File: src/rtl/lane_sensor_hub_pkg.sv
// Shared lane constants, arbiter state type and the round-robin pick helper
// for lane_sensor_hub. Optional build macro: LANE_VIOLATION_EN.
package traffic_pkg;

  localparam int NUM_LANES = 8;
  localparam int LANE_W    = 8;

  localparam int LANE_N2 = 0;
  localparam int LANE_N1 = 1;
  localparam int LANE_E2 = 2;
  localparam int LANE_E1 = 3;
  localparam int LANE_S2 = 4;
  localparam int LANE_S1 = 5;
  localparam int LANE_W2 = 6;
  localparam int LANE_W1 = 7;

  typedef enum logic [1:0] {
    IDLE  = 2'd0,
    GRANT = 2'd1,
    HOLD  = 2'd2
  } emg_state_t;

  // First requesting lane at or after last+1, wrapping; returns last+1 if none.
  function automatic logic [2:0] rr_pick(input logic [7:0] req, input logic [2:0] last);
    logic [2:0] idx;
    logic       found;
    rr_pick = last + 3'd1;
    found   = 1'b0;
    for (int k = 1; k <= 8; k++) begin
      idx = last + 3'(k);
      if (!found && req[idx]) begin
        rr_pick = idx;
        found   = 1'b1;
      end
    end
  endfunction

endpackage

File: src/rtl/lane_sensor_hub_if.sv
// Sensor-side and breadboard-side signal bundle of lane_sensor_hub.
// Inputs are level/pulse sampled each rising edge; there is no handshake.
interface lane_sensor_hub_if;
  import traffic_pkg::*;

  logic [7:0]  carArrive;
  logic [7:0]  carDepart;
  logic [7:0]  greenLanes;
  logic [7:0]  emgReq;
  logic [63:0] lanes;
  logic        emgSignal;
  logic [7:0]  emgLane;
  logic [2:0]  busiestLane;
  logic [10:0] totalCount;
  emg_state_t  emgState;
`ifdef LANE_VIOLATION_EN
  logic [7:0]  redRunFlag;
`endif

  modport slave (
    input  carArrive, carDepart, greenLanes, emgReq,
    output lanes, emgSignal, emgLane, busiestLane, totalCount, emgState
`ifdef LANE_VIOLATION_EN
    , output redRunFlag
`endif
  );

  modport master (
    output carArrive, carDepart, greenLanes, emgReq,
    input  lanes, emgSignal, emgLane, busiestLane, totalCount, emgState
`ifdef LANE_VIOLATION_EN
    , input redRunFlag
`endif
  );

endinterface

File: src/rtl/lane_sensor_hub_lane_counter.sv
// One lane's saturating occupancy counter; departures only count on green
// and only when the lane is non-empty.
module lane_counter #(
  parameter int W = 8
) (
  input  logic         clk,
  input  logic         rst,
  input  logic         arrive,
  input  logic         depart,
  input  logic         green,
  output logic [W-1:0] count
);

  logic dep_eff;
  logic at_max;

  assign dep_eff = depart && green && (count != '0);
  assign at_max  = (count == {W{1'b1}});

  always_ff @(posedge clk) begin
    if (rst) begin
      count <= '0;
    end else if (arrive && !dep_eff && !at_max) begin
      count <= count + 1'b1;
    end else if (dep_eff && !arrive) begin
      count <= count - 1'b1;
    end
  end

endmodule

File: src/rtl/lane_sensor_hub.sv
// Lane occupancy counters, busiest-lane/total reporting and round-robin
// emergency arbiter. Optional build macro: LANE_VIOLATION_EN (redRunFlag).
module lane_sensor_hub
  import traffic_pkg::*;
#(
  parameter int LANES    = 8,
  parameter int CNT_W    = 8,
  parameter int EMG_HOLD = 4
) (
  input logic               clk,
  input logic               rst,
  lane_sensor_hub_if.slave  hub
);

  localparam int HW = (EMG_HOLD > 1) ? $clog2(EMG_HOLD) : 1;

  logic [CNT_W-1:0] cnt [LANES];
  logic [63:0]      lanes_flat;
  logic [2:0]       best_idx;
  logic [CNT_W-1:0] best_val;
  logic [10:0]      sum;
  logic [2:0]       busiest_q;
  logic [10:0]      total_q;

  for (genvar i = 0; i < LANES; i++) begin : g_lane
    lane_counter #(.W(CNT_W)) u_cnt (
      .clk    (clk),
      .rst    (rst),
      .arrive (hub.carArrive[i]),
      .depart (hub.carDepart[i]),
      .green  (hub.greenLanes[i]),
      .count  (cnt[i])
    );
  end

  // Strict '>' keeps the lowest index on ties and 0 when all counts are 0.
  always_comb begin
    lanes_flat = '0;
    best_idx   = '0;
    best_val   = cnt[0];
    sum        = '0;
    for (int i = 0; i < LANES; i++) begin
      lanes_flat[8*i +: 8] = cnt[i];
      sum = sum + 11'(cnt[i]);
      if (cnt[i] > best_val) begin
        best_val = cnt[i];
        best_idx = 3'(i);
      end
    end
  end

  always_ff @(posedge clk) begin
    if (rst) begin
      busiest_q <= '0;
      total_q   <= '0;
    end else begin
      busiest_q <= best_idx;
      total_q   <= sum;
    end
  end

  emg_state_t  state;
  logic [2:0]  grant;
  logic [2:0]  last_grant;
  logic [HW-1:0] hold_cnt;
  logic        sig_q;
  logic [7:0]  lane_q;
  logic [2:0]  pick;

  assign pick = rr_pick(hub.emgReq, last_grant);

  // A grant is never preempted; only its own request going low moves it on.
  always_ff @(posedge clk) begin
    if (rst) begin
      state      <= IDLE;
      grant      <= '0;
      last_grant <= 3'd7;
      hold_cnt   <= '0;
      sig_q      <= 1'b0;
      lane_q     <= '0;
    end else begin
      case (state)
        IDLE: begin
          if (hub.emgReq != '0) begin
            grant  <= pick;
            state  <= GRANT;
            sig_q  <= 1'b1;
            lane_q <= 8'(1) << pick;
          end
        end
        GRANT: begin
          if (!hub.emgReq[grant]) begin
            if (EMG_HOLD == 0) begin
              state      <= IDLE;
              last_grant <= grant;
              sig_q      <= 1'b0;
              lane_q     <= '0;
            end else begin
              state    <= HOLD;
              hold_cnt <= HW'(EMG_HOLD - 1);
            end
          end
        end
        HOLD: begin
          if (hub.emgReq[grant]) begin
            state <= GRANT;
          end else if (hold_cnt == '0) begin
            state      <= IDLE;
            last_grant <= grant;
            sig_q      <= 1'b0;
            lane_q     <= '0;
          end else begin
            hold_cnt <= hold_cnt - 1'b1;
          end
        end
        default: begin
          state  <= IDLE;
          sig_q  <= 1'b0;
          lane_q <= '0;
        end
      endcase
    end
  end

`ifdef LANE_VIOLATION_EN
  logic [7:0] red_q;
  always_ff @(posedge clk) begin
    if (rst) red_q <= '0;
    else     red_q <= red_q | (hub.carDepart & ~hub.greenLanes);
  end
  assign hub.redRunFlag = red_q;
`endif

  assign hub.lanes       = lanes_flat;
  assign hub.busiestLane = busiest_q;
  assign hub.totalCount  = total_q;
  assign hub.emgSignal   = sig_q;
  assign hub.emgLane     = lane_q;
  assign hub.emgState    = state;

endmodule

File: src/flat_wrapper.sv
// flat-port wrapper written by rule: the top's interface ports become plain ports
module lane_sensor_hub_flat import traffic_pkg::*;
#(
  parameter int LANES    = 8,
  parameter int CNT_W    = 8,
  parameter int EMG_HOLD = 4
)
  (clk, rst, hub_carArrive, hub_carDepart, hub_greenLanes, hub_emgReq, hub_lanes, hub_emgSignal, hub_emgLane, hub_busiestLane, hub_totalCount, hub_emgState);
  lane_sensor_hub_if hub_i ();
  input logic clk;
  input logic rst;
  input wire logic [$bits(hub_i.carArrive)-1:0] hub_carArrive;
  input wire logic [$bits(hub_i.carDepart)-1:0] hub_carDepart;
  input wire logic [$bits(hub_i.greenLanes)-1:0] hub_greenLanes;
  input wire logic [$bits(hub_i.emgReq)-1:0] hub_emgReq;
  output wire logic [$bits(hub_i.lanes)-1:0] hub_lanes;
  output wire logic [$bits(hub_i.emgSignal)-1:0] hub_emgSignal;
  output wire logic [$bits(hub_i.emgLane)-1:0] hub_emgLane;
  output wire logic [$bits(hub_i.busiestLane)-1:0] hub_busiestLane;
  output wire logic [$bits(hub_i.totalCount)-1:0] hub_totalCount;
  output wire logic [$bits(hub_i.emgState)-1:0] hub_emgState;
  assign hub_i.carArrive = hub_carArrive;
  assign hub_i.carDepart = hub_carDepart;
  assign hub_i.greenLanes = hub_greenLanes;
  assign hub_i.emgReq = hub_emgReq;
  assign hub_lanes = hub_i.lanes;
  assign hub_emgSignal = hub_i.emgSignal;
  assign hub_emgLane = hub_i.emgLane;
  assign hub_busiestLane = hub_i.busiestLane;
  assign hub_totalCount = hub_i.totalCount;
  assign hub_emgState = hub_i.emgState;
  lane_sensor_hub #(.LANES(LANES), .CNT_W(CNT_W), .EMG_HOLD(EMG_HOLD)) u_core (.clk(clk), .rst(rst), .hub(hub_i));
endmodule
File: config.mk
export PLATFORM = asap7
export DESIGN_NAME = lane_sensor_hub_flat
export DESIGN_NICKNAME = d
export VERILOG_FILES = /design/src/rtl/lane_sensor_hub_pkg.sv /design/src/rtl/lane_sensor_hub_if.sv /design/src/rtl/lane_sensor_hub_lane_counter.sv /design/src/rtl/lane_sensor_hub.sv /design/src/flat_wrapper.sv
export SDC_FILE = /design/constraint.sdc
export NUM_CORES = 1
export LEC_CHECK = 0
export BUFFER_PORTS_ARGS = -buffer_cell BUFx2_ASAP7_75t_R
export CAP_MARGIN = 20
export CORE_ASPECT_RATIO = 0.9
export CORE_MARGIN = 1
export CORE_UTILIZATION = 30
export CORNER = TC
export CTS_BUF_LIST = BUFx8_ASAP7_75t_R
export DETAILED_ROUTE_END_ITERATION = 12
export MAX_ROUTING_LAYER = M5
export PLACE_DENSITY = 0.47
export SYNTH_ARGS = -nofsm -noshare
export SYNTH_HDL_FRONTEND = slang
export SYNTH_HIERARCHICAL = 1
export SYNTH_MINIMUM_KEEP_SIZE = 0
export SYNTH_SLANG_ARGS = --single-unit
File: constraint.sdc
# times in ps, capacitances in fF
create_clock -name clk -period 2740 [get_ports clk]
set_input_delay 137 -clock clk [delete_from_list [all_inputs] [get_ports clk]]
set_output_delay 137 -clock clk [all_outputs]
set_load 0.5 [all_outputs]
File: asap7_excerpts/config.mk
# Some lines of asap7/config.mk
# A value set with ?= is a default, which the design's own settings replace.
export DONT_USE_CELLS          = *x1p*_ASAP7* *xp*_ASAP7*
export DONT_USE_CELLS          += SDF* ICG*
export PLACE_DENSITY ?= 0.60
export MIN_ROUTING_LAYER       ?= M2
export MIN_CLK_ROUTING_LAYER   ?= M4
export MAX_ROUTING_LAYER       ?= M7
File: asap7_excerpts/tech.lef
# Some lines of asap7/lef/asap7_tech_1x_201209.lef
LAYER M1
  TYPE ROUTING ;
  DIRECTION VERTICAL ;
  PITCH 0.036 ;
  WIDTH 0.018 ;
END M1
LAYER M2
  TYPE ROUTING ;
  DIRECTION HORIZONTAL ;
  WIDTH 0.018 ;
  PITCH 0.045 0.036 ;
END M2
LAYER M3
  TYPE ROUTING ;
  DIRECTION VERTICAL ;
  PITCH 0.036 ;
  WIDTH 0.018 ;
END M3
LAYER M4
  TYPE ROUTING ;
  DIRECTION HORIZONTAL ;
  PITCH 0.048 ;
  WIDTH 0.024 ;
END M4
LAYER M5
  TYPE ROUTING ;
  DIRECTION VERTICAL ;
  PITCH 0.048 ;
  WIDTH 0.024 ;
END M5
LAYER M6
  TYPE ROUTING ;
  DIRECTION HORIZONTAL ;
  PITCH 0.064 ;
  WIDTH 0.032 ;
END M6
LAYER M7
  TYPE ROUTING ;
  DIRECTION VERTICAL ;
  PITCH 0.064 ;
  WIDTH 0.032 ;
  TYPE ROUTING ;
  DIRECTION VERTICAL ;
END M7
# Some lines of asap7/lef/asap7sc7p5t_28_R_1x_220121a.lef
SITE asap7sc7p5t
  CLASS CORE ;
  SIZE 0.054 BY 0.270 ;
END asap7sc7p5t
File: asap7_excerpts/setRC.tcl
# Some lines of asap7/setRC.tcl
# kohm/um and fF/um, for estimates until the routed wires are extracted.
set_layer_rc -layer M2 -resistance 4.62311E-02 -capacitance 1.84542E-01
set_layer_rc -layer M3 -resistance 3.63251E-02 -capacitance 1.53955E-01
set_layer_rc -layer M4 -resistance 2.03083E-02 -capacitance 1.89434E-01
set_layer_rc -layer M5 -resistance 1.93005E-02 -capacitance 1.71593E-01
set_layer_rc -layer M6 -resistance 1.18619E-02 -capacitance 1.76146E-01
set_layer_rc -layer M7 -resistance 1.25311E-02 -capacitance 1.47030E-01
set_wire_rc -signal -resistance 3.23151E-02 -capacitance 1.73323E-01
set_wire_rc -clock -resistance 5.13971E-02 -capacitance 1.44549E-01
File: asap7_excerpts/cells.lib
/* An excerpt, not the whole library; the values are those that the flow read. Cells: for some kinds
   of gate, the type with the most instances after synthesis of the first run. Some cells of the
   worst setup path after synthesis of the first run are included. Some of that path's arcs have
   their delay table, with only the index points near the path's slews and loads. Of an arc's
   conditions, only those that set its delay on the path are kept. All files have the units and
   conditions of the first. Other cells, attributes and tables are omitted. */
/* asap7/lib/NLDM/asap7sc7p5t_AO_RVT_TT_nldm_211120.lib.gz */
library (asap7sc7p5t_AO_RVT_TT_nldm_211120) {
  delay_model : table_lookup;
  capacitive_load_unit (1,ff);
  leakage_power_unit : "1pW";
  time_unit : "1ps";
  voltage_unit : "1V";
  input_threshold_pct_fall : 50;
  input_threshold_pct_rise : 50;
  nom_temperature : 25;
  nom_voltage : 0.7;
  output_threshold_pct_fall : 50;
  output_threshold_pct_rise : 50;
  slew_lower_threshold_pct_fall : 10;
  slew_lower_threshold_pct_rise : 10;
  slew_upper_threshold_pct_fall : 90;
  slew_upper_threshold_pct_rise : 90;
  operating_conditions (PVT_0P7V_25C) {
    process : 1;
    temperature : 25;
    voltage : 0.7;
  }
  lu_table_template (delay_template_7x7_x1) {
    variable_1 : input_net_transition;
    variable_2 : total_output_net_capacitance;
  }
  cell (AO32x1_ASAP7_75t_R) {
    area : 0.11664;
    pin (Y) {
      direction : output;
      function : "(A1 * A2 * A3) + (B1 * B2)";
      timing () {
        related_pin : "A3";
        timing_sense : positive_unate;
        timing_type : combinational;
        when : "(A1 * A2 * B1 * !B2)";
        cell_fall (delay_template_7x7_x1) {
          index_1 ("10, 20");
          index_2 ("0.72, 1.44, 2.88");
          values ( \
            "31.2542, 34.6926, 40.4249", \
            "33.9202, 37.3671, 43.119" \
          );
        }
      }
    }
    pin (A1) {
      direction : input;
      capacitance : 0.502399;
      rise_capacitance : 0.498511;
      fall_capacitance : 0.502399;
    }
    pin (A2) {
      direction : input;
      capacitance : 0.416872;
      rise_capacitance : 0.416872;
      fall_capacitance : 0.413182;
    }
    pin (A3) {
      direction : input;
      capacitance : 0.465327;
      rise_capacitance : 0.465327;
      fall_capacitance : 0.461051;
    }
    pin (B1) {
      direction : input;
      capacitance : 0.443051;
      rise_capacitance : 0.443051;
      fall_capacitance : 0.443037;
    }
    pin (B2) {
      direction : input;
      capacitance : 0.401133;
      rise_capacitance : 0.401133;
      fall_capacitance : 0.395474;
    }
  }
}
/* asap7/lib/NLDM/asap7sc7p5t_INVBUF_RVT_TT_nldm_220122.lib.gz */
library (asap7sc7p5t_INVBUF_RVT_TT_nldm_211120) {
  lu_table_template (delay_template_7x7_x1) {
    variable_1 : input_net_transition;
    variable_2 : total_output_net_capacitance;
  }
  cell (BUFx3_ASAP7_75t_R) {
    area : 0.08748;
    pin (Y) {
      direction : output;
      function : "A";
      timing () {
        related_pin : "A";
        timing_sense : positive_unate;
        timing_type : combinational;
        cell_rise (delay_template_7x7_x1) {
          index_1 ("10, 20, 40");
          index_2 ("2.88, 5.76");
          values ( \
            "19.5031, 23.7218", \
            "22.7706, 26.961", \
            "28.069, 32.3295" \
          );
        }
      }
    }
    pin (A) {
      direction : input;
      capacitance : 0.62959;
      rise_capacitance : 0.62959;
      fall_capacitance : 0.629566;
    }
  }
  cell (INVx1_ASAP7_75t_R) {
    area : 0.04374;
    leakage_power () {
      value : 51.1588;
    }
    pin (Y) {
      direction : output;
      function : "!A";
    }
    pin (A) {
      direction : input;
      capacitance : 0.619928;
      rise_capacitance : 0.619928;
      fall_capacitance : 0.619647;
    }
  }
}
/* asap7/lib/NLDM/asap7sc7p5t_SEQ_RVT_TT_nldm_220123.lib */
library (asap7sc7p5t_SEQ_RVT_TT_nldm_220123) {
  cell (DFFHQNx1_ASAP7_75t_R) {
    area : 0.2916;
    leakage_power () {
      value : 229.737;
    }
    pin (QN) {
      direction : output;
      function : "IQN";
    }
    pin (CLK) {
      direction : input;
      capacitance : 0.474736;
      rise_capacitance : 0.474467;
      fall_capacitance : 0.474736;
    }
    pin (D) {
      direction : input;
      capacitance : 0.558822;
      rise_capacitance : 0.558822;
      fall_capacitance : 0.555706;
    }
    ff (IQN,IQNN) {
      clocked_on : "CLK";
      next_state : "!D";
    }
  }
}
/* asap7/lib/NLDM/asap7sc7p5t_SIMPLE_RVT_TT_nldm_211120.lib.gz */
library (asap7sc7p5t_SIMPLE_RVT_TT_nldm_211120) {
  lu_table_template (delay_template_7x7_x1) {
    variable_1 : input_net_transition;
    variable_2 : total_output_net_capacitance;
  }
  cell (AND2x2_ASAP7_75t_R) {
    area : 0.08748;
    leakage_power () {
      value : 149.786;
    }
    pin (Y) {
      direction : output;
      function : "(A * B)";
    }
    pin (A) {
      direction : input;
      capacitance : 0.483326;
      rise_capacitance : 0.483326;
      fall_capacitance : 0.470103;
    }
    pin (B) {
      direction : input;
      capacitance : 0.526322;
      rise_capacitance : 0.526025;
      fall_capacitance : 0.526322;
    }
  }
  cell (AND4x1_ASAP7_75t_R) {
    area : 0.10206;
    pin (Y) {
      direction : output;
      function : "(A * B * C * D)";
      timing () {
        related_pin : "C";
        timing_sense : positive_unate;
        timing_type : combinational;
        cell_rise (delay_template_7x7_x1) {
          index_1 ("20, 40, 80");
          index_2 ("1.44, 2.88, 5.76");
          values ( \
            "36.1195, 43.0939, 55.3747", \
            "39.5005, 46.5106, 58.8373", \
            "44.717, 51.9098, 64.4859" \
          );
        }
      }
    }
    pin (A) {
      direction : input;
      capacitance : 0.59462;
      rise_capacitance : 0.593463;
      fall_capacitance : 0.59462;
    }
    pin (B) {
      direction : input;
      capacitance : 0.552521;
      rise_capacitance : 0.552521;
      fall_capacitance : 0.541169;
    }
    pin (C) {
      direction : input;
      capacitance : 0.549304;
      rise_capacitance : 0.549304;
      fall_capacitance : 0.53609;
    }
    pin (D) {
      direction : input;
      capacitance : 0.567779;
      rise_capacitance : 0.567779;
      fall_capacitance : 0.554802;
    }
  }
  cell (OR5x1_ASAP7_75t_R) {
    area : 0.11664;
    pin (Y) {
      direction : output;
      function : "(A) + (B) + (C) + (D) + (E)";
      timing () {
        related_pin : "E";
        timing_sense : positive_unate;
        timing_type : combinational;
        cell_fall (delay_template_7x7_x1) {
          index_1 ("10, 20");
          index_2 ("0.72, 1.44, 2.88");
          values ( \
            "46.5301, 51.051, 58.3369", \
            "48.4148, 52.9409, 60.2208" \
          );
        }
      }
    }
    pin (A) {
      direction : input;
      capacitance : 0.516661;
      rise_capacitance : 0.516661;
      fall_capacitance : 0.515297;
    }
    pin (B) {
      direction : input;
      capacitance : 0.469667;
      rise_capacitance : 0.458156;
      fall_capacitance : 0.469667;
    }
    pin (C) {
      direction : input;
      capacitance : 0.468006;
      rise_capacitance : 0.456165;
      fall_capacitance : 0.468006;
    }
    pin (D) {
      direction : input;
      capacitance : 0.468636;
      rise_capacitance : 0.457041;
      fall_capacitance : 0.468636;
    }
    pin (E) {
      direction : input;
      capacitance : 0.505944;
      rise_capacitance : 0.493509;
      fall_capacitance : 0.505944;
    }
  }
  cell (XOR2x2_ASAP7_75t_R) {
    area : 0.16038;
    pin (Y) {
      direction : output;
      function : "(A * !B) + (!A * B)";
      timing () {
        related_pin : "B";
        timing_sense : negative_unate;
        timing_type : combinational;
        when : "A";
        cell_fall (delay_template_7x7_x1) {
          index_1 ("5, 10, 20");
          index_2 ("1.44, 2.88, 5.76");
          values ( \
            "26.5914, 29.5925, 34.7584", \
            "27.749, 30.7431, 35.9129", \
            "29.9044, 32.8951, 38.0709" \
          );
        }
      }
    }
    pin (A) {
      direction : input;
      capacitance : 0.920837;
      rise_capacitance : 0.839147;
      fall_capacitance : 0.920837;
    }
    pin (B) {
      direction : input;
      capacitance : 0.972031;
      rise_capacitance : 0.972031;
      fall_capacitance : 0.964337;
    }
  }
}
Word-level counts from Yosys, hierarchy flattened
Cells that the tools add are included.
- register bits: 97
- output and inout bits: 89
- add/sub/neg operators: 31
- order comparisons: 16
- equality and inequality tests: 16
- shift operators: 1
- mux-type cells: 78
- bitwise logic cells: 2
- reduce and logical (&&, ||, !) cells: 103
- operators by type and width (operator ; count):
    $mux W8 ; 25
    $reduce_bool A8 Y1 ; 9
    $add A11 B8 Y11 ; 6
    $add A8 B1 Y8 const B ; 8
    $eq A8 B8 Y1 const B ; 8
    $sub A8 B1 Y8 const B ; 8
    $gt A8 B8 Y1 ; 7
    $logic_and A1 B1 Y1 ; 47
    $mux W3 ; 13
    $lt A3 B4 Y1 const B ; 9
    $logic_not A1 Y1 ; 31
    $bmux W1 S3 ; 9
    $pmux W8 S3 ; 1
    $mux W1 ; 20
    $reduce_bool A2 Y1 ; 9
    $mux W2 ; 7
    $add A3 B3 Y3 const B ; 4
    $add A8 B8 Y9 ; 1
    $reduce_and A4 Y1 ; 2
    $shl A1 B3 Y8 const A ; 1
    $add A3 B2 Y3 const B ; 2
    $ne A2 B2 Y1 const B ; 3
    $pmux W2 S3 ; 1
    $reduce_and A3 Y1 ; 2
    other kinds (11) ; 14

Depth between registers and ports, before layout
Gate-level depths: netlist of the first run.
- depth after elaboration: 28
- depth in mapped cells: 42
- mapped depth without buffers: 32

By module
The synthesis of the first run kept the hierarchy.
- by module, submodules not included (module ; times used ; cells each ; area each (um^2) ; sequential area each (um^2)):
    lane_sensor_hub ; 1 ; 1016 ; 110.589 ; 9.623
    lane_counter ; 8 ; 73 ; 8.792 ; 2.333

Worst setup path after synthesis of the first run
No wires, ideal clock.
- path type: flip-flop to flip-flop
- start: reg u_core.g_lane[1].u_cnt.count[5]
- end: reg u_core.busiest_q[0], in the netlist u_core/hub.busiestLane[0]
- setup time: 17.8 ps
- arrival: 1245.4 ps
- required time: 2722.2 ps
- path slack: 1476.8 ps
- stages on the path, launching flop included: 43
- buffers on the path: 10
- path through: DFFHQNx1 -> INVx1 -> BUFx3 -> XOR2x2 -> OR4x1 -> AO211x2 -> AO32x1 -> BUFx6f -> OR3x1 -> AND4x1 -> OA211x2 -> BUFx6f -> AND3x1 -> BUFx6f -> AO221x1 -> AOI211x1 -> AO221x2 -> BUFx6f -> (+7 left out) -> AO21x2 -> BUFx6f -> AND3x2 -> OR4x1 -> OR3x1 -> AOI211x1 -> BUFx6f -> AO211x2 -> NAND2x1 -> OR5x1 -> AO21x2 -> BUFx6f -> NAND3x1 -> AND4x1 -> AND4x1 -> AO211x2 -> OA211x2 -> OA21x2
- cells in the longest elaborated chain, start to end: 14
- elaborated cells between the ends (all ways): 20
- RTL lines (item ; RTL line ; source):
    start, declared ; lane_sensor_hub_lane_counter.sv:11 ; output logic [W-1:0] count
    start signal, assigned ; lane_sensor_hub_lane_counter.sv:24 ; count <= count + 1'b1;
    start signal, assigned ; lane_sensor_hub_lane_counter.sv:26 ; count <= count - 1'b1;
    $gt A8 B8 Y1 ; lane_sensor_hub.sv:45 ; if (cnt[i] > best_val) begin
    $mux W8 ; lane_sensor_hub.sv:45 ;
    $gt A8 B8 Y1 ; lane_sensor_hub.sv:45 ;
    $mux W8 ; lane_sensor_hub.sv:45 ;
    $gt A8 B8 Y1 ; lane_sensor_hub.sv:45 ;
    $mux W8 ; lane_sensor_hub.sv:45 ;
    $gt A8 B8 Y1 ; lane_sensor_hub.sv:45 ;
    $mux W8 ; lane_sensor_hub.sv:45 ;
    $gt A8 B8 Y1 ; lane_sensor_hub.sv:45 ;
    $mux W8 ; lane_sensor_hub.sv:45 ;
    $gt A8 B8 Y1 ; lane_sensor_hub.sv:45 ;
    $mux W8 ; lane_sensor_hub.sv:45 ;
    $gt A8 B8 Y1 ; lane_sensor_hub.sv:45 ;
    $mux W3 * ; lane_sensor_hub.sv:45 ;
    end signal, assigned ; lane_sensor_hub.sv:57 ; busiest_q <= best_idx;
    end, declared ; lane_sensor_hub.sv:22 ; logic [2:0] busiest_q;
Every way passes the cells marked *; elsewhere a longest branch is shown, timed or not.
A chain may end at the register's enable or synchronous reset.

Final worst setup path of the first run
- start: reg u_core.g_lane[0].u_cnt.count[6]
- end: reg u_core.busiest_q[1], in the netlist u_core/hub.busiestLane[1]
- cells in the longest elaborated chain, start to end: 14
- elaborated cells between the ends (all ways): 19
- RTL lines (item ; RTL line):
    start, declared ; lane_sensor_hub_lane_counter.sv:11
    start signal, assigned ; lane_sensor_hub_lane_counter.sv:24
    start signal, assigned ; lane_sensor_hub_lane_counter.sv:26
    $gt A8 B8 Y1 ; lane_sensor_hub.sv:45
    $mux W8 * ; lane_sensor_hub.sv:45
    $gt A8 B8 Y1 ; lane_sensor_hub.sv:45
    $mux W8 ; lane_sensor_hub.sv:45
    $gt A8 B8 Y1 ; lane_sensor_hub.sv:45
    $mux W8 ; lane_sensor_hub.sv:45
    $gt A8 B8 Y1 ; lane_sensor_hub.sv:45
    $mux W8 ; lane_sensor_hub.sv:45
    $gt A8 B8 Y1 ; lane_sensor_hub.sv:45
    $mux W8 ; lane_sensor_hub.sv:45
    $gt A8 B8 Y1 ; lane_sensor_hub.sv:45
    $mux W8 ; lane_sensor_hub.sv:45
    $gt A8 B8 Y1 ; lane_sensor_hub.sv:45
    $mux W3 * ; lane_sensor_hub.sv:45
Marks and branches as above.

Use of the excerpt's cells after synthesis of the first run
- instances and area (cell ; count ; area of all instances (um^2)):
    INVx1 ; 291 ; 12.728
    DFFHQNx1 ; 97 ; 28.285
    AND2x2 ; 95 ; 8.311
    AND4x1 ; 68 ; 6.940
    OR5x1 ; 28 ; 3.266
    AO32x1 ; 21 ; 2.449
    BUFx3 ; 12 ; 1.050
    XOR2x2 ; 11 ; 1.764
    types not in the excerpt (41) ; 977 ; 116.130
    all cells ; 1600 ; 180.923

Slew, load and delay along the worst setup path after synthesis of the first run
No wires, ideal clock.
- path type: flip-flop to flip-flop
- clock arrival at the launching flip-flop: 0.0 ps
- arcs (cell ; arc ; transitions ; input slew (ps) ; load (fF) ; cell delay (ps)):
    DFFHQNx1 ; CLK to QN ; rise to fall ; 0.0 ; 3.72 ; 60.8
    INVx1 ; A to Y ; fall to rise ; 40.3 ; 2.97 ; 28.7
    BUFx3 ; A to Y ; rise to rise ; 34.7 ; 5.04 ; 29.8
    XOR2x2 ; B to Y ; rise to fall ; 19.5 ; 0.55 ; 28.0
    OR4x1 ; B to Y ; fall to fall ; 9.8 ; 1.82 ; 41.1
    AO211x2 ; C to Y ; fall to fall ; 21.7 ; 3.04 ; 31.1
    AO32x1 ; A3 to Y ; fall to fall ; 16.1 ; 1.20 ; 35.2
    BUFx6f ; A to Y ; fall to fall ; 15.1 ; 6.08 ; 22.0
    OR3x1 ; C to Y ; fall to fall ; 11.7 ; 1.00 ; 30.8
    AND4x1 ; B to Y ; fall to fall ; 14.5 ; 0.39 ; 16.9
    OA211x2 ; B to Y ; fall to fall ; 6.5 ; 1.20 ; 35.0
    BUFx6f ; A to Y ; fall to fall ; 14.8 ; 5.63 ; 21.5
    (+19 left out) ; n/a ; n/a ; n/a ; n/a ; n/a
    BUFx6f ; A to Y ; rise to rise ; 52.9 ; 6.51 ; 30.0
    AO211x2 ; C to Y ; rise to rise ; 15.2 ; 1.47 ; 24.7
    NAND2x1 ; A to Y ; rise to fall ; 13.4 ; 0.51 ; 8.8
    OR5x1 ; E to Y ; fall to fall ; 10.3 ; 1.70 ; 52.4
    AO21x2 ; B to Y ; fall to fall ; 23.5 ; 4.87 ; 37.5
    BUFx6f ; A to Y ; fall to fall ; 22.6 ; 8.83 ; 26.3
    NAND3x1 ; B to Y ; fall to rise ; 14.9 ; 0.55 ; 15.0
    AND4x1 ; C to Y ; rise to rise ; 21.9 ; 1.95 ; 38.9
    AND4x1 ; B to Y ; rise to rise ; 25.1 ; 0.84 ; 33.1
    AO211x2 ; A2 to Y ; rise to rise ; 16.0 ; 0.40 ; 26.4
    OA211x2 ; C to Y ; rise to rise ; 8.9 ; 1.68 ; 28.8
    OA21x2 ; A1 to Y ; rise to rise ; 15.4 ; 0.56 ; 22.1
- arrival: 1245.4 ps
- required time: 2722.2 ps
- path slack: 1476.8 ps

==> results of run 1 <==
[tightest hold or removal path, stage by stage (launching register included)]
cell	delay, ps
DFFHQNx1	55
OAI22x1	11
AND2x2	18
[final cells by class]
type | instances | area (µm²) | area share, %
clock inverters | 6 | 0.525 | 0.273
clock buffers | 10 | 1.75 | 0.911
well taps | 213 | 6.21 | 3.23
inverters | 299 | 13.5 | 7.05
multi-input cells | 1140 | 133 | 69.2
repair buffers | 122 | 8.89 | 4.63
flip-flops and latches | 97 | 28.3 | 14.7
[registers in the layout, summed over array words and instances, names as in the netlist]
register,flops
u_core/g_lane.u_cnt/count,64
u_core/hub.totalCount,11
u_core/hub.emgLane,8
u_core/grant,3
u_core/hub.busiestLane,3
u_core/last_grant,3
u_core/hold_cnt,2
u_core/hub.emgState,2
u_core/hub.emgSignal,1
[kinds of logic after synthesis]
family / Yosys count / share of synthesized area, %
compound gates: 402 / 27.3
xor+xnor: 53 / 4.76
fa+ha+maj: 74 / 7.82
buf+inv: 363 / 11.0
flops: 97 / 15.6
simple gates: 611 / 33.5
[path summary, 6_finish.rpt]
path	end
setup / recovery	u_core/hub.busiestLane[1]
hold / removal	u_core/hub.emgLane[4]
setup reg to reg	u_core/hub.busiestLane[1]
hold reg to reg	u_core/hub.emgLane[4]
[metrics by stage]
stage	utilization, %	cells
floorplan	-	1600
global placement	32.0	1871
detailed placement	32.0	1871
CTS	32.4	1887
global route	32.4	1887
finish	32.4	1887
[synth_stat cells, drive strengths merged (2+ instances only)]
cell	n
INV	299
NOR2	58
AOI21	27
OR4	36
DFFHQN	97
NOR3	20
AO22	11
OA31	2
AOI22	8
AND4	68
OR3	55
OR5	28
AO32	21
XNOR2	42
OA22	2
AO221	16
FA	61
AO211	14
AND2	95
AOI211	20
MAJ	13
AO21	76
BUF	64
OA21	89
AOI221	5
XOR2	11
AO31	5
AND5	27
OAI22	19
AND3	96
OA211	40
OAI21	41
OR2	26
AO222	3
NAND3	11
NAND2	91
[routing by layer]
metal | track usage, % | vias up
M7 | - | -
M6 | - | 0
M5 | 1.30 | 0
M4 | 2.29 | 92
M3 | 16.1 | 680
M2 | 18.9 | 8113
M1 | - | 5637
==> impl_metrics.env, run 1 <==
export IMPL_grt_max_degree=25
export IMPL_synthCells=1600
export IMPL_num_vias=14500
export IMPL_drt_wirelength_per_cell_um=2.47
export IMPL_fin_skew_ps=4.10
export IMPL_wl_m3_mm=2.30
export IMPL_maxCapViolCount=0
export IMPL_cp_slowest_stage_delay_ps=88
export IMPL_clk_latency_ps=61
export IMPL_post_cts_repair_setup_buffers=0
export IMPL_drc_errors=0
export IMPL_syn_to_final_growth_pct=6.12
export IMPL_fillers=2921
export IMPL_drive_gt1_share_pct=31.2
export IMPL_cts_buffer_depth=2
export IMPL_syn_avg_cell_area_um2=0.113
export IMPL_wl_m2_mm=1.97
export IMPL_ant_nets=0
export IMPL_worstHoldStart="u_core/hub.emgLane[4]"
export IMPL_reg2reg_slack_ps=1231
export IMPL_cp_required_ps=2796
export IMPL_setup_violations=0
export IMPL_die_h_um=25.3
export IMPL_ys_seq_area_share_pct=15.6
export IMPL_wl_m4_um=306
export IMPL_dieArea_um2=705
export IMPL_top_layer_used="M5"
export IMPL_synthArstFlopShare_pct=0
export IMPL_critPathBufInv=1
export IMPL_final_nets=1764
export IMPL_cp_end_kind="flop"
export IMPL_place_congestion=0.628
export IMPL_final_cell_mix="INVx1 (292), BUFx2 (122), DFFHQNx1 (97)"
export IMPL_crit_type="reg -> reg"
export IMPL_timing_max_slew_rel_slack_pct=38.6
export IMPL_fin_crit_sh_pct=55.1
export IMPL_synth_fp_nets=1695
export IMPL_yosys_warnings=41
export IMPL_rows=85
export IMPL_cts_buffers=9
export IMPL_syn_area_um2=181
export IMPL_worst_slack_ps=1231
export IMPL_critPathTopFamily="compound AO/OA/AOI/OAI gates"
export IMPL_mostFrequentLayoutCell="INVx1"
export IMPL_whs_path_depth=2
export IMPL_cts_tree="built"
export IMPL_slew_viol_final=0
export IMPL_cts_hold_buf=0
export IMPL_dpl_hpwl_mm=3.77
export IMPL_fmax_mhz=663
export IMPL_diodes=0
export IMPL_synth_cell_type_count=49
export IMPL_io_buffers=122
export IMPL_worst_slew_pin_slew_ps=197
export IMPL_path_common_cell="AOI211x1"
export IMPL_rsz0062_at_grt="no"
export IMPL_finalInstanceArea_um2=192
export IMPL_synth_top_cell_by_area="DFFHQNx1"
export IMPL_hold_path_class="reg -> reg"
export IMPL_start_util_pct=30.5
export IMPL_routed_wl_mm=4.66
export IMPL_cp_startpoint="u_core/g_lane[0].u_cnt/count[6]"
export IMPL_cts_resized=0
export IMPL_reg2reg_from="u_core/g_lane[0].u_cnt/count[6]"
export IMPL_finalSetupTns_ps=0
export IMPL_post_drt_via_cell_ratio=7.70
export IMPL_root_buffer="BUFx8"
export IMPL_path_clk_slew_ps=20
export IMPL_finalCriticalPeriod_ps=1509
export IMPL_core_um2=592
export IMPL_ios=123
export IMPL_die_w_um=27.9
export IMPL_fin_hold_ws_ps=69.6
export IMPL_cp_depth=32
export IMPL_cts_sinks=97
export IMPL_drt_iter0_drc=372
export IMPL_place_area_um2=190
export IMPL_crit_path_max_fanout=17
export IMPL_ys_ff_latch=97
export IMPL_cp_slowest_cell="AOI211x1"
export IMPL_grt_pass1_wl_mm=7.18
export IMPL_grt_pass1_vias=13300
export IMPL_synth_flop_cell="DFFHQNx1"
export IMPL_post_place_ws_ps=1254
export IMPL_arrival_ps=1565
export IMPL_grt_ovfl_total=0
export IMPL_hold_viol=0
export IMPL_synthTopCellsByArea="DFFHQNx1 (16%), INVx1 (7.0%), FAx1 (6.9%)"
export IMPL_synth_top_area_share_pct=15.6
export IMPL_htreeDepth=3
export IMPL_r2r_cells=32
export IMPL_startpoint_type="flop"
export IMPL_firstDrtPassIters=4
export IMPL_grt_usage_pct=10.3
export IMPL_outcome="completed"
Power of run 1 is not shown: default switching activity piles up to over one toggle a cycle in this logic, so the estimate is an artifact.
==> run 2: changes to the inputs <==
--- a/config.mk
+++ b/config.mk
@@ -14,7 +14,7 @@
 export CTS_BUF_LIST = BUFx8_ASAP7_75t_R
 export DETAILED_ROUTE_END_ITERATION = 12
 export MAX_ROUTING_LAYER = M5
-export PLACE_DENSITY = 0.47
+export PLACE_DENSITY = 0.49
 export SYNTH_ARGS = -nofsm -noshare
 export SYNTH_HDL_FRONTEND = slang
 export SYNTH_HIERARCHICAL = 1
==> constraint.sdc (replaced) <==
# times in ps, capacitances in fF
create_clock -name clk -period 1230 [get_ports clk]
set_input_delay 61.5 -clock clk [delete_from_list [all_inputs] [get_ports clk]]
set_output_delay 61.5 -clock clk [all_outputs]
set_load 0.5 [all_outputs]
==> run 2 against run 1 <==
Maximum frequency grew 22%. Die area is the same. The flow now finishes with violations (negative setup slack). Global-route usage grew 0.38 points. Setup slack lost 1200 ps. Core utilization grew 3.2 points. Via count grew 6.9%. First-iteration DRC count grew 9.7%. Sequential share of layout area shrank 1.3 points. Clock skew shrank 0.63 ps. Highest routed layer unchanged. Hold slack lost 3.0 ps. Count of clock-buffer cells in the layout grew 1. Cell count grew 10%.
==> impl_metrics.env, run 2 (same netlist as run 1, synthesis figures left out) <==
export IMPL_outcome="finished, violations left"
export IMPL_violations="negative setup slack"
export IMPL_syn_to_final_growth_pct=16.5
export IMPL_final_nets=1957
export IMPL_grt_pass1_vias=14300
export IMPL_cp_slowest_stage_delay_ps=67
export IMPL_worst_slew_pin_slew_ps=197
export IMPL_crit_path_max_fanout=7
export IMPL_slew_viol_final=0
export IMPL_largest_register="u_core/g_lane.u_cnt/count"
export IMPL_drive_gt1_share_pct=39.3
export IMPL_whs_path_depth=3
export IMPL_place_congestion=0.637
export IMPL_die_h_um=25.3
export IMPL_rsz0062_at_grt="yes"
export IMPL_die_w_um=27.9
export IMPL_root_buffer="BUFx8"
export IMPL_cp_required_ps=1286
export IMPL_hold_viol=0
export IMPL_grt_usage_pct=10.7
export IMPL_clk_latency_ps=60
export IMPL_worstHoldStart="hub_carArrive[0]"
export IMPL_cts_hold_buf=0
export IMPL_cts_sinks=97
export IMPL_drc_errors=0
export IMPL_cts_buffers=9
export IMPL_dpl_hpwl_mm=3.96
export IMPL_drt_wirelength_per_cell_um=2.34
export IMPL_core_um2=592
export IMPL_htreeDepth=3
export IMPL_fmax_mhz=812
export IMPL_arrival_ps=1288
export IMPL_routed_wl_mm=4.87
export IMPL_rows=85
export IMPL_path_clk_slew_ps=20
export IMPL_largest_reg_flops=64
export IMPL_grt_max_degree=25
export IMPL_drt_iter0_drc=408
export IMPL_utilization_pct=35.6
export IMPL_timing_max_slew_rel_slack_pct=38.6
export IMPL_ios=123
export IMPL_cts_tree="built"
export IMPL_worst_slack_ps=-2.05
export IMPL_cts_buffer_depth=2
export IMPL_r2r_end="u_core/hub.busiestLane[1]"
export IMPL_hold_path_class="in -> reg"
export IMPL_io_buffers=122
export IMPL_crit_type="reg -> reg"
export IMPL_r2r_cells=37
export IMPL_grt_ovfl_total=0
export IMPL_finalCriticalPeriod_ps=1232
export IMPL_start_util_pct=30.5
export IMPL_cp_slowest_cell="OR5x1"
export IMPL_maxCapViolCount=0
export IMPL_grt_pass1_wl_mm=7.47
export IMPL_dieArea_um2=705
export IMPL_startpoint_type="flop"
export IMPL_post_place_ws_ps=-6.75
export IMPL_worst_hold_path_endpoint="u_core/g_lane[0].u_cnt/count[0]"
export IMPL_mostFrequentLayoutCell="INVx1"
export IMPL_fin_crit_sh_pct=100
export IMPL_setup_violations=3
export IMPL_reg2reg_from="u_core/g_lane[1].u_cnt/count[5]"
export IMPL_ant_nets=0
export IMPL_num_vias=15500
export IMPL_fin_hold_ws_ps=66.7
export IMPL_cp_end_kind="flop"
export IMPL_final_cell_mix="INVx1 (284), BUFx3 (172), BUFx2 (122)"
export IMPL_reg2reg_slack_ps=-2
export IMPL_fin_skew_ps=3.47
export IMPL_firstDrtPassIters=4
export IMPL_finalInstanceArea_um2=211
export IMPL_place_area_um2=206
export IMPL_diodes=0
export IMPL_post_drt_via_cell_ratio=7.47
-- run 2: cell types whose count changed in the layout (fill, tap and decap cells not counted), sizes merged --
cell | previous run | this run
BUF | 132 | 324
INV | 305 | 303
AO21 | 76 | 77
AO211 | 14 | 15
-- run 2: what timing repair did --
action | CTS | global route
hold endpoints to repair | 0 | 0
pin swaps | 9 | 33
setup endpoints to repair | 3 | 3
gates resized for setup | 5 | 10
setup buffers | 5 | 13
cloned | 2 | 1
-- run 2: critical path: cells and delay by family, from the launching register on --
kind / cells / cell delay [ps]
AOI/OAI and AO/OA: 17 / 538
xor gates and xnor gates: 1 / 31
buffers and inverters: 7 / 157
DFF: 1 / 58
and+or+nand+nor: 12 / 434
-- run 2: routing by layer --
metal / GRT usage (%) / vias to the layer above / wire [µm] / part of all wire, %
M7: - / - / 0 / 0
M6: - / 0 / 0 / 0
M5: 1.42 / 0 / 103 / 2.1
M4: 2.00 / 107 / 298 / 6.1
M3: 16.5 / 749 / 2380 / 49
M2: 20.1 / 8639 / 2090 / 43
M1: - / 6027 / - / -
-- run 2: metrics by stage --
stage               setup TNS [ps]  instances
floorplan                    -8.51       1600
global placement                 0       2043
detailed placement           -19.8       2043
CTS                              0       2065
global route                 -92.2       2079
finish                       -5.46       2079
-- run 2: layout make-up --
class                   count  area [µm²]
multi-input cells        1142         134
well taps                 213        6.21
inverters                 299        13.7
repair buffers            313        26.7
clock buffers              11        1.92
flip-flops and latches     97        28.3
clock inverters             4       0.350
fillers                  3001         382
-- run 2: how the worst max path moves through the flow --
stage	start	end	slack, ps	cells after the start
2_1_floorplan	u_core/g_lane[1].u_cnt/count[5]	u_core/hub.busiestLane[0]	-3	40
3_3_place_gp	u_core/g_lane[0].u_cnt/count[7]	u_core/hub.busiestLane[2]	2	35
3_5_place_dp	u_core/g_lane[0].u_cnt/count[7]	u_core/hub.busiestLane[1]	-7	33
4_1_cts	u_core/g_lane[0].u_cnt/count[6]	u_core/hub.busiestLane[1]	0.3	34
5_1_grt	u_core/g_lane[1].u_cnt/count[5]	u_core/hub.busiestLane[0]	-31	35
6_report	u_core/g_lane[1].u_cnt/count[5]	u_core/hub.busiestLane[1]	-2	37
Power of run 2 is left out for the same reason.
==> run 3: changes to the inputs <==
--- a/config.mk
+++ b/config.mk
@@ -7,6 +7,8 @@
 export LEC_CHECK = 0
 export BUFFER_PORTS_ARGS = -buffer_cell BUFx2_ASAP7_75t_R
 export CAP_MARGIN = 20
+export CELL_PAD_IN_SITES_DETAIL_PLACEMENT = 0
+export CELL_PAD_IN_SITES_GLOBAL_PLACEMENT = 1
 export CORE_ASPECT_RATIO = 0.9
 export CORE_MARGIN = 1
 export CORE_UTILIZATION = 30
@@ -14,7 +16,7 @@
 export CTS_BUF_LIST = BUFx8_ASAP7_75t_R
 export DETAILED_ROUTE_END_ITERATION = 12
 export MAX_ROUTING_LAYER = M5
-export PLACE_DENSITY = 0.49
+export PLACE_DENSITY = 0.59
 export SYNTH_ARGS = -nofsm -noshare
 export SYNTH_HDL_FRONTEND = slang
 export SYNTH_HIERARCHICAL = 1
==> run 3 against run 2 <==
The flow now finishes without violations. Non-clock buffer count down 5. Clock skew up 0.68 ps. Critical endpoint is now u_core/hub.busiestLane[0]. Via count down 0.86%. Cell count down 0.24%. Die area unchanged. Critical path depth unchanged. Count of clock-buffer cells in the layout down 2. Core utilization down 0.12 points. Design area down 0.35%. Highest routed layer unchanged. Largest cell class unchanged.
==> impl_metrics.env, run 3 (same netlist as run 1, synthesis figures left out) <==
export IMPL_finalCriticalPeriod_ps=1224
export IMPL_grt_ovfl_total=0
export IMPL_cts_sinks=97
export IMPL_fin_hold_ws_ps=64.6
export IMPL_clk_latency_ps=61
export IMPL_final_cell_mix="INVx1 (286), BUFx3 (170), BUFx2 (122)"
export IMPL_place_congestion=0.635
export IMPL_place_inst=2037
export IMPL_gr_max_usage_layer="M2"
export IMPL_drt_wirelength_per_cell_um=2.34
export IMPL_mostFrequentLayoutCell="INVx1"
export IMPL_largest_reg_flops=64
export IMPL_cts_buffer_depth=2
export IMPL_cp_slowest_stage_delay_ps=60
export IMPL_cts_tree="built"
export IMPL_worst_slew_pin_slew_ps=199
export IMPL_cp_required_ps=1286
export IMPL_post_drt_via_cell_ratio=7.42
export IMPL_start_util_pct=30.5
export IMPL_ant_nets=0
export IMPL_drt_iter0_drc=379
export IMPL_routed_wl_mm=4.85
export IMPL_num_vias=15400
export IMPL_hold_viol=0
export IMPL_multi_input_area_um2=134
export IMPL_largest_register="u_core/g_lane.u_cnt/count"
export IMPL_final_cells=2074
export IMPL_fin_skew_ps=4.15
export IMPL_grt_use_m4_pct=2.30
export IMPL_crit_type="reg -> reg"
export IMPL_grt_usage_pct=10.7
export IMPL_die_w_um=27.9
export IMPL_cts_buffers=9
export IMPL_grt_pass1_vias=14100
export IMPL_reg2reg_from="u_core/g_lane[0].u_cnt/count[6]"
export IMPL_outcome="completed"
export IMPL_ios=123
export IMPL_drc_errors=0
export IMPL_r2r_cells=37
export IMPL_fin_crit_sh_pct=99.5
export IMPL_grt_max_degree=25
export IMPL_core_um2=592
export IMPL_timing_max_slew_rel_slack_pct=37.9
export IMPL_path_clk_slew_ps=20
export IMPL_whs_path_depth=3
export IMPL_drive_gt1_share_pct=39.3
export IMPL_maxCapViolCount=0
export IMPL_firstDrtPassIters=4
export IMPL_finalSetupTns_ps=0
export IMPL_arrival_ps=1280
export IMPL_syn_to_final_growth_pct=16.1
export IMPL_cp_end_kind="flop"
export IMPL_fillers=2968
export IMPL_grt_pass1_wl_mm=7.46
export IMPL_dieArea_um2=705
export IMPL_io_buffers=122
export IMPL_gr_usage_m2_pct=19.6
export IMPL_fmax_mhz=817
export IMPL_reg2reg_slack_ps=6
export IMPL_cp_slowest_cell="OR5x1"
export IMPL_crit_path_max_fanout=9
export IMPL_rsz0062_at_grt="yes"
export IMPL_final_nets=1952
export IMPL_rows=85
export IMPL_dpl_hpwl_mm=3.95
export IMPL_hold_path_class="in -> reg"
export IMPL_r2r_end="u_core/hub.busiestLane[0]"
export IMPL_diodes=0
export IMPL_die_h_um=25.3
export IMPL_worst_hold_path_endpoint="u_core/hub.totalCount[7]"
export IMPL_slew_viol_final=0
export IMPL_startpoint_type="flop"
export IMPL_regArea_um2=28.3
export IMPL_htreeDepth=3
export IMPL_root_buffer="BUFx8"
export IMPL_worstHoldStart="rst"
export IMPL_setup_violations=0
export IMPL_grtUsagem3_pct=16.9
[run 3: layout make-up]
type	count	share of cell area (%)
timing repair buffer	308	12.4
clock buffer	9	0.750
tap	213	2.96
clock inverter	6	0.215
sequential	97	13.5
multi-input combinational	1142	63.7
inverter	299	6.50
[run 3: critical path, delay by kind of cell (launching register included)]
kind / cells / cell delay, ps
compound gates: 15 / 501
xor+xnor: 1 / 29
fa+ha+maj: 3 / 84
buf+inv: 6 / 161
flops: 1 / 58
simple gates: 12 / 377
[run 3: how the worst max path moves through the flow]
stage                                          startpoint                         to  slack (ps)
after global placement    u_core/g_lane[0].u_cnt/count[7]  u_core/hub.busiestLane[0]          -8
after detailed placement  u_core/g_lane[0].u_cnt/count[7]  u_core/hub.busiestLane[1]         -14
after floorplan           u_core/g_lane[1].u_cnt/count[5]  u_core/hub.busiestLane[0]          -3
final                     u_core/g_lane[0].u_cnt/count[6]  u_core/hub.busiestLane[0]           6
after global routing      u_core/g_lane[0].u_cnt/count[6]  u_core/hub.busiestLane[0]         -32
after CTS                 u_core/g_lane[0].u_cnt/count[5]  u_core/hub.busiestLane[1]        0.08
[run 3: metal layers]
metal  wire [µm]  vias to the layer above
M1             -                     6019
M2          2010                     8594
M3          2420                      680
M4           337                       96
M5            75                        0
M6             0                        0
M7             0                        -
[run 3: through the flow]
stage          worst slack, ps  util, %  cell area (µm²)
3_3_place_gp             -8.09     34.6              205
5_1_grt                  -32.0     35.5              210
3_5_place_dp             -14.0     34.6              205
6_report                  5.76     35.5              210
2_1_floorplan            -2.84        -              181
4_1_cts                 0.0799     35.2              209
[run 3: what timing repair did]
action / 4_1_cts / 5_1_grt
setup buffers: 11 / 9
cloned: 2 / 1
hold buffers: 0 / 0
endpoints found under the hold margin: 0 / 0
pin swaps: 34 / 31
resized for setup: 18 / 4
setup endpoints to repair: 3 / 3
Power of run 3 is left out for the same reason.
